## src/rtl/hazard_scoreboard.sv

```systemverilog
// -----------------------------------------------------------------------------
// hazard_scoreboard
//
// Purpose:
//   Tracks the destination register of the instructions in flight in the EX,
//   MEM and WB stages and produces the ID-stage stall and the operand
//   forwarding selects. A load in EX that feeds an ID read stalls for one
//   cycle (load-use). A MULTU/DIVU leaving ID keeps HI/LO busy for MULDIV_LAT
//   cycles. Any ID read of HI/LO (index 33) stalls while HI/LO is busy, and
//   so does any further MULTU/DIVU.
//
// Ports:
//   clk           rising-edge clock
//   rst_n         asynchronous, active-low reset
//   id_valid      ID stage holds a real instruction
//   id_rr1/rr2    ID read indices (0 = $zero, 33 = HI/LO)
//   id_wr         ID write index, 0 = no write
//   id_is_load    ID instruction is a load
//   id_is_muldiv  ID instruction is MULTU/DIVU
//   flush         squash the ID instruction (taken branch/jump)
//   stall         hold PC and IF/ID, insert a bubble into EX
//   fwd_a/fwd_b   operand source: 0 regfile, 1 EX, 2 MEM, 3 WB
//   hilo_busy     HI/LO counter nonzero
//   ex_wr         tracked EX destination, 0 for a bubble
// -----------------------------------------------------------------------------
module hazard_scoreboard #(
    parameter int MULDIV_LAT = 4,
    parameter int IDX_W      = 6
) (
    input  logic             clk,
    input  logic             rst_n,
    input  logic             id_valid,
    input  logic [IDX_W-1:0] id_rr1,
    input  logic [IDX_W-1:0] id_rr2,
    input  logic [IDX_W-1:0] id_wr,
    input  logic             id_is_load,
    input  logic             id_is_muldiv,
    input  logic             flush,
    output logic             stall,
    output logic [1:0]       fwd_a,
    output logic [1:0]       fwd_b,
    output logic             hilo_busy,
    output logic [IDX_W-1:0] ex_wr
);

    localparam logic [IDX_W-1:0] HILO_IDX = IDX_W'(33);
    localparam logic [3:0]       LAT      = 4'(MULDIV_LAT);

    // Slot registers: _p0 = EX, _p1 = MEM, _p2 = WB
    logic             v_p0, v_p1, v_p2;
    logic [IDX_W-1:0] wr_p0, wr_p1, wr_p2;
    logic             ld_p0, ld_p1, ld_p2;
    logic [3:0]       hilo_cnt;

    logic ex_m1, mem_m1, wb_m1;
    logic ex_m2, mem_m2, wb_m2;
    logic load_use, hilo_haz, accept;

    // $zero and HI/LO are never forwarded: $zero is constant and HI/LO
    // hazards are handled entirely by the busy counter.
    function automatic logic slot_match(input logic v,
                                        input logic [IDX_W-1:0] wr,
                                        input logic [IDX_W-1:0] r);
        return v && (wr == r) && (r != '0) && (r != HILO_IDX);
    endfunction

    // A load in EX has no result yet, so it falls through to MEM/WB; the
    // load-use stall guarantees the value is picked up from MEM next cycle.
    function automatic logic [1:0] fwd_sel(input logic ex_m, input logic ex_ld,
                                           input logic mem_m, input logic wb_m);
        if (ex_m && !ex_ld) return 2'd1;
        else if (mem_m)     return 2'd2;
        else if (wb_m)      return 2'd3;
        else                return 2'd0;
    endfunction

    assign ex_m1  = slot_match(v_p0, wr_p0, id_rr1);
    assign mem_m1 = slot_match(v_p1, wr_p1, id_rr1);
    assign wb_m1  = slot_match(v_p2, wr_p2, id_rr1);
    assign ex_m2  = slot_match(v_p0, wr_p0, id_rr2);
    assign mem_m2 = slot_match(v_p1, wr_p1, id_rr2);
    assign wb_m2  = slot_match(v_p2, wr_p2, id_rr2);

    assign fwd_a = fwd_sel(ex_m1, ld_p0, mem_m1, wb_m1);
    assign fwd_b = fwd_sel(ex_m2, ld_p0, mem_m2, wb_m2);

    assign load_use  = v_p0 & ld_p0 & (ex_m1 | ex_m2);
    assign hilo_busy = (hilo_cnt != 4'd0);
    assign hilo_haz  = hilo_busy & ((id_rr1 == HILO_IDX) | (id_rr2 == HILO_IDX) | id_is_muldiv);

    // Flush wins over stall: a squashed instruction never holds the front end.
    assign stall  = id_valid & ~flush & (load_use | hilo_haz);
    assign accept = id_valid & ~flush & ~stall;

    assign ex_wr = v_p0 ? wr_p0 : '0;

    always_ff @(posedge clk or negedge rst_n) begin
        if (!rst_n) begin
            v_p0     <= 1'b0;
            wr_p0    <= '0;
            ld_p0    <= 1'b0;
            v_p1     <= 1'b0;
            wr_p1    <= '0;
            ld_p1    <= 1'b0;
            v_p2     <= 1'b0;
            wr_p2    <= '0;
            ld_p2    <= 1'b0;
            hilo_cnt <= 4'd0;
        end else begin
            // ---- ID -> EX ----
            if (accept) begin
                v_p0  <= 1'b1;
                wr_p0 <= id_wr;
                ld_p0 <= id_is_load;
            end else begin
                v_p0  <= 1'b0;
                wr_p0 <= '0;
                ld_p0 <= 1'b0;
            end
            // ---- EX -> MEM ----
            v_p1  <= v_p0;
            wr_p1 <= wr_p0;
            ld_p1 <= ld_p0;
            // ---- MEM -> WB ----
            v_p2  <= v_p1;
            wr_p2 <= wr_p1;
            ld_p2 <= ld_p1;

            // A MULTU/DIVU is never accepted while busy, so load and
            // decrement cannot collide.
            if (accept && id_is_muldiv) begin
                hilo_cnt <= LAT;
            end else if (hilo_cnt != 4'd0) begin
                hilo_cnt <= hilo_cnt - 4'd1;
            end
        end
    end

endmodule

```

## config.mk

```make
export PLATFORM = ihp-sg13g2
export DESIGN_NAME = hazard_scoreboard
export DESIGN_NICKNAME = d
export VERILOG_FILES = /design/src/rtl/hazard_scoreboard.sv
export SDC_FILE = /design/constraint.sdc
export NUM_CORES = 1
export LEC_CHECK = 0
export ABC_AREA = 1
export BUFFER_PORTS_ARGS = -buffer_cell sg13g2_buf_2
export CAP_MARGIN = 20
export CELL_PAD_IN_SITES_DETAIL_PLACEMENT = 2
export CELL_PAD_IN_SITES_GLOBAL_PLACEMENT = 2
export CORE_UTILIZATION = 32
export DETAILED_ROUTE_END_ITERATION = 12
export PLACE_DENSITY_LB_ADDON = 0.1
export SETUP_SLACK_MARGIN = 0.05
export SKIP_CTS_REPAIR_TIMING = 1
export SYNTH_ARGS = -nofsm -noshare
export SYNTH_HDL_FRONTEND = slang
export SYNTH_SLANG_ARGS = --single-unit
export TNS_END_PERCENT = 50
```

## constraint.sdc

```tcl
create_clock -name clk -period 1.9 [get_ports clk]
set_input_delay 0.19 -clock clk [delete_from_list [all_inputs] [get_ports clk]]
set_output_delay 0.19 -clock clk [all_outputs]
set_load 0.005 [all_outputs]
```

Yosys cells after proc, flatten, opt, wreduce, memory -nomap -nowiden. Index checks and enable logic that the tools add are counted.

Flip-flop bits (word level): 26. Latch bits: 0. RAM bits: 0. Memory bits (read-only): 0. Output and inout bits: 12. Memories kept: 0.

Add/subtract/negate cells: 1. $mul: 0. Divide/modulo/power cells: 0. $lt $le $gt $ge: 0. Equal/unequal tests: 10. Shift-type cells: 0. Mux-type cells: 12. Bitwise logic cells: 12. Reductions and logical operators: 26.

Operator list (number): equality test 6 bit (6); logical AND 1 bit (21); equality test 6 bit (second input constant) (2); two-way mux 2 bit (6); two-way mux 6 bit (2); inequality test 6 bit (second input constant) (2); nonzero test 6 bit (2); two-way mux 4 bit (2); bitwise AND 1 bit (6); bitwise OR 1 bit (4); nonzero test 4 bit (1); subtractor 4 x 1 -> 4 bit (second input constant) (1); two-way mux 1 bit (2); NOT 1 bit (2); nonzero test 2 bit (1); logical NOT 1 bit (1).

Logic depth before layout (Yosys ltp).
Depth in word-level cells: 12. Mapped depth: 13. Gate-level depth less buffers: 13.

Least setup slack after synthesis. OpenSTA, ideal clock, no wires.

Path kind: register to output. Start: reg v_p0. End: out stall. Arrival time: 0.762 ns. Setup slack: 0.948 ns. Stages on the path, launching flop included: 10. Path buffers: 0. Cell sequence: dfrbpq_1 > inv_1 > a21oi_1 > nand3_1 > nor2_1 > nand2_2 > nand2_2 > nand2_2 > nand2_2 > and2_1.

Cells in the longest elaborated chain, start to end: 7.

Ends and longest elaborated chain: start: declaration (line 50) `logic v_p0, v_p1, v_p2;`; start signal: assignment (line 99) `v_p0 <= 1'b0;`; start signal: assignment (line 112) `v_p0 <= 1'b1;`; start signal: assignment (line 116) `v_p0 <= 1'b0;`; logical AND 1 bit (3 in a row) (line 64) `return v && (wr == r) && (r != '0) && (r != HILO_IDX);`; bitwise OR 1 bit (line 87) `assign load_use = v_p0 & ld_p0 & (ex_m1 | ex_m2);`; bitwise AND 1 bit * (line 87); bitwise OR 1 bit * (line 92) `assign stall = id_valid & ~flush & (load_use | hilo_haz);`; bitwise AND 1 bit * (line 92); end: declaration (line 39) `output logic stall,`.

Every way passes the cells marked *; elsewhere a longest branch is shown, timed or not.

Worst setup path after layout.
Start: reg wr_p1[2]. End: out fwd_b[1].

Cells in the longest elaborated chain, start to end: 6.

Ends and longest elaborated chain: start: declaration (line 51) `logic [IDX_W-1:0] wr_p0, wr_p1, wr_p2;`; start signal: assignment (line 122) `wr_p1 <= wr_p0;`; equality test 6 bit (line 64); logical AND 1 bit (3 in a row) (line 64); two-way mux 2 bit (line 72) `else if (mem_m) return 2'd2;`; two-way mux 2 bit (line 71) `if (ex_m && !ex_ld) return 2'd1;`; end: declaration (line 41) `output logic [1:0] fwd_b,`.

No other way between the ends.

==> reports/results.ini <==
[timing]
worst_pin_slew_ns = 0.223
maxSlewViolCount = 0
relSlewSlack_pct = 91.1
hold_viol = 0
tns_ns = 0
fanout_violations = 0
fin_crit_ns = 1.39
fmax_ghz = 0.720
finalCritPeriodShare_pct = 73.1
rsz0062_at_grt = false
setup_viol_count_final = 0
fin_ws_ns = 0.510
fin_skew_ns = 0.00231

[floorplan]
io_pins = 36
die_x_um = 128
fp.dieArea_mm2 = 0.0163
initial_utilization_pct = 32.8
core_area_mm2 = 0.00836
die-height_um = 128
rows = 24
nWellTaps = 0

[cts]
clock_latency_ns = 0.19
root_buffer = buf_4
cts_tree = done
path_clk_slew_ns = 0.05
numClockSinks = 26
cts_buffers = 5
clockBufferDepth = 2
h-tree-depth = 2

[worst_setup_path]
path_buf_inv = 2
startpoint_type = register
path_delay_family = simple AND/OR/NAND/NOR gates
crit_fanout = 4
crit_path_max_incr_delay_ns = 0.23
path_cells = inv_1 -> a22oi_1 -> nand2_1 -> nor3_1 -> nand4_1 -> nor2b_1 -> nor2_1 -> buf_2
slowest_stage = dfrbpq_1
critPathCaptureType = primary output
path_class = register to primary output
critPathRequiredTime_ns = 1.71
cp.arrival_ns = 1.20

[yosys]
synthMuxAreaShare_pct = 0
post_synth_main_area_contributors = dfrbpq_1 46%, xnor2_1 7.9%, nand2_1 4.2%, inv_1 4.0%, nand2_2 4.0%
syn_area_per_cell_um2 = 15.5
yosysWarnings = 1
synthSimpleGateAreaFrac_pct = 25.8
yosysTopAreaCell = dfrbpq_1
synth_comb_area_leader = simple AND/OR/NAND/NOR gates
synth_compound_area_share_pct = 9.07
synth_cell_type_count = 24
synth_xor_area_share_pct = 11.1
ys_seq_elements = 26
ys_seq_area_share_pct = 46.5
synth_cells = 177
synthesis.nets = 201
yosysTopAreaCellShare_pct = 46.5
netlist_area_mm2 = 0.00274

[global_route]
grt_overflow_total = 0
grt_pass1_wl_mm = 10.3
gr-usage-all-layers_pct = 5.93
grt_max_degree = 9
antenna_found_initial = 0
grt_pass1_vias = 1477

[route]
via_count = 1262
ant_nets = 0
initialDrtViolationCount = 47
via_per_inst = 5.66
avgRoutedWirePerCell_um = 29.1
drt_wl_total_mm = 6.50
drc = 0
firstDrtPassIters = 2

[layout]
utilization_pct = 37.9
n_antenna_cell = 0
area_growth_pct = 15.8
nNetsFinal = 247
layout-drive-gt1-share_pct = 33.2
final_area_mm2 = 0.00317

[placed_design]
post_dp_cell_area_mm2 = 0.00309
io_buffer_count = 35
dp_slack_ns = 0.632
hpwl_mm = 5.55
gp_congestion = 0.497

[outcome]
status = complete, no violations

[flow_run]
max-cap-violations = 0

[pwr]
power.total_uw = 1290
cellLeakagePower_uw = 0.326
ir_drop_uv = 4740
powerDensity_mw_per_mm2 = 407

[worst_hold_path]
holdCritPathClass = primary input to register

-- power by group --
group / switching (µW) / total (µW) / internal (µW)
Clock: 115 / 216 / 100
Combinational: 115 / 210 / 94.2
Sequential: 39.6 / 866 / 826
Total: 270 / 1290 / 1020
-- stage by stage --
stage / instances / hold slack, ns
after CTS: 223 / 0.148
after detailed placement: 216 / 0.206
after global routing: 223 / 0.134
after floorplan: 177 / 0.193
after global placement: 216 / 0.196
final: 223 / 0.154
-- cells in the final DEF, fill, tap and decap left out --
master / n
buf_2: 36
dfrbpq_1: 26
inv_1: 22
nand2_1: 16
xnor2_1: 15
nand2_2: 10
nor2_1: 9
o21ai_1: 8
nor2b_2: 8
nand2b_1: 7
inv_2: 6
a21oi_1: 6
nor2b_1: 6
a22oi_1: 6
xor2_1: 6
nand3_1: 5
inv_4: 5
nand4_1: 5
buf_4: 5
nor2_2: 3
a221oi_1: 3
buf_1: 3
nor3_1: 2
and2_1: 2
nor3_2: 1
nor4_1: 1
a21o_1: 1
-- worst reg2reg max path, stage delays in order (launching register included) --
cell	delay [ns]
dfrbpq_1	0.21
inv_1	0.07
o21ai_1	0.17
nor2_1	0.09
nand2_2	0.05
nand2_2	0.05
nand2_2	0.04
nand2_2	0.05
nor2b_2	0.09
inv_4	0.08
nor2b_2	0.05
-- logic make-up (layout without fill, tap and decap cells) --
kind of cell	count (synthesis)	in the layout
AOI/OAI and AO/OA	24	24
and+or+nand+nor	75	75
xor gates and xnor gates	21	21
DFF	26	26
buffers and inverters	31	77
-- area by class of cell --
type	count	area, µm²
Fill cell	606	5190
Sequential cell	26	1270
Multi-Input combinational cell	120	1260
Timing Repair Buffer	39	348
Inverter	31	207
Clock buffer	5	72.6
Clock inverter	2	10.9
-- metal layers --
metal | GRT usage, % | up-vias | wire (µm)
Metal1 | - | 676 | -
Metal2 | 15.0 | 586 | 3620
Metal3 | 9.37 | 0 | 2880
Metal4 | 0 | 0 | 0
Metal5 | 0 | - | 0
-- cell usage after synthesis, drive strengths merged --
| master | instances |
|---|---|
| a22oi | 6 |
| xnor2 | 15 |
| o21ai | 8 |
| a221oi | 3 |
| nand4 | 5 |
| nor3 | 3 |
| dfrbpq | 26 |
| nand2 | 26 |
| nand2b | 7 |
| nor2b | 14 |
| a21oi | 6 |
| inv | 31 |
| a21o | 1 |
| nor4 | 1 |
| and2 | 2 |
| nor2 | 12 |
| xor2 | 6 |
| nand3 | 5 |
-- registers in the layout (all words and copies together), names as in the netlist --
signal and count:
v_p1 1, ld_p0 1, v_p0 1, wr_p2 6
wr_p1 6, v_p2 1, wr_p0 6, hilo_cnt 4
-- final timing paths --
check                                        start                 end  slack, ns  depth (start not counted)
worst min-delay path                      id_wr[1]  wr_p0[1]$_DFF_PN0_       0.15                          2
worst min register to register      v_p1$_DFF_PN0_      v_p2$_DFF_PN0_       0.22                          0
worst max register to register  wr_p0[2]$_DFF_PN0_     ld_p0$_DFF_PN0_       0.82                         10
min in group asynchronous                    rst_n  wr_p0[0]$_DFF_PN0_       0.23                          1
worst max-delay path            wr_p1[2]$_DFF_PN0_            fwd_b[1]       0.51                          8
max in group asynchronous                    rst_n  wr_p1[2]$_DFF_PN0_       1.19                          3
Power figures use the tool's default switching activity.
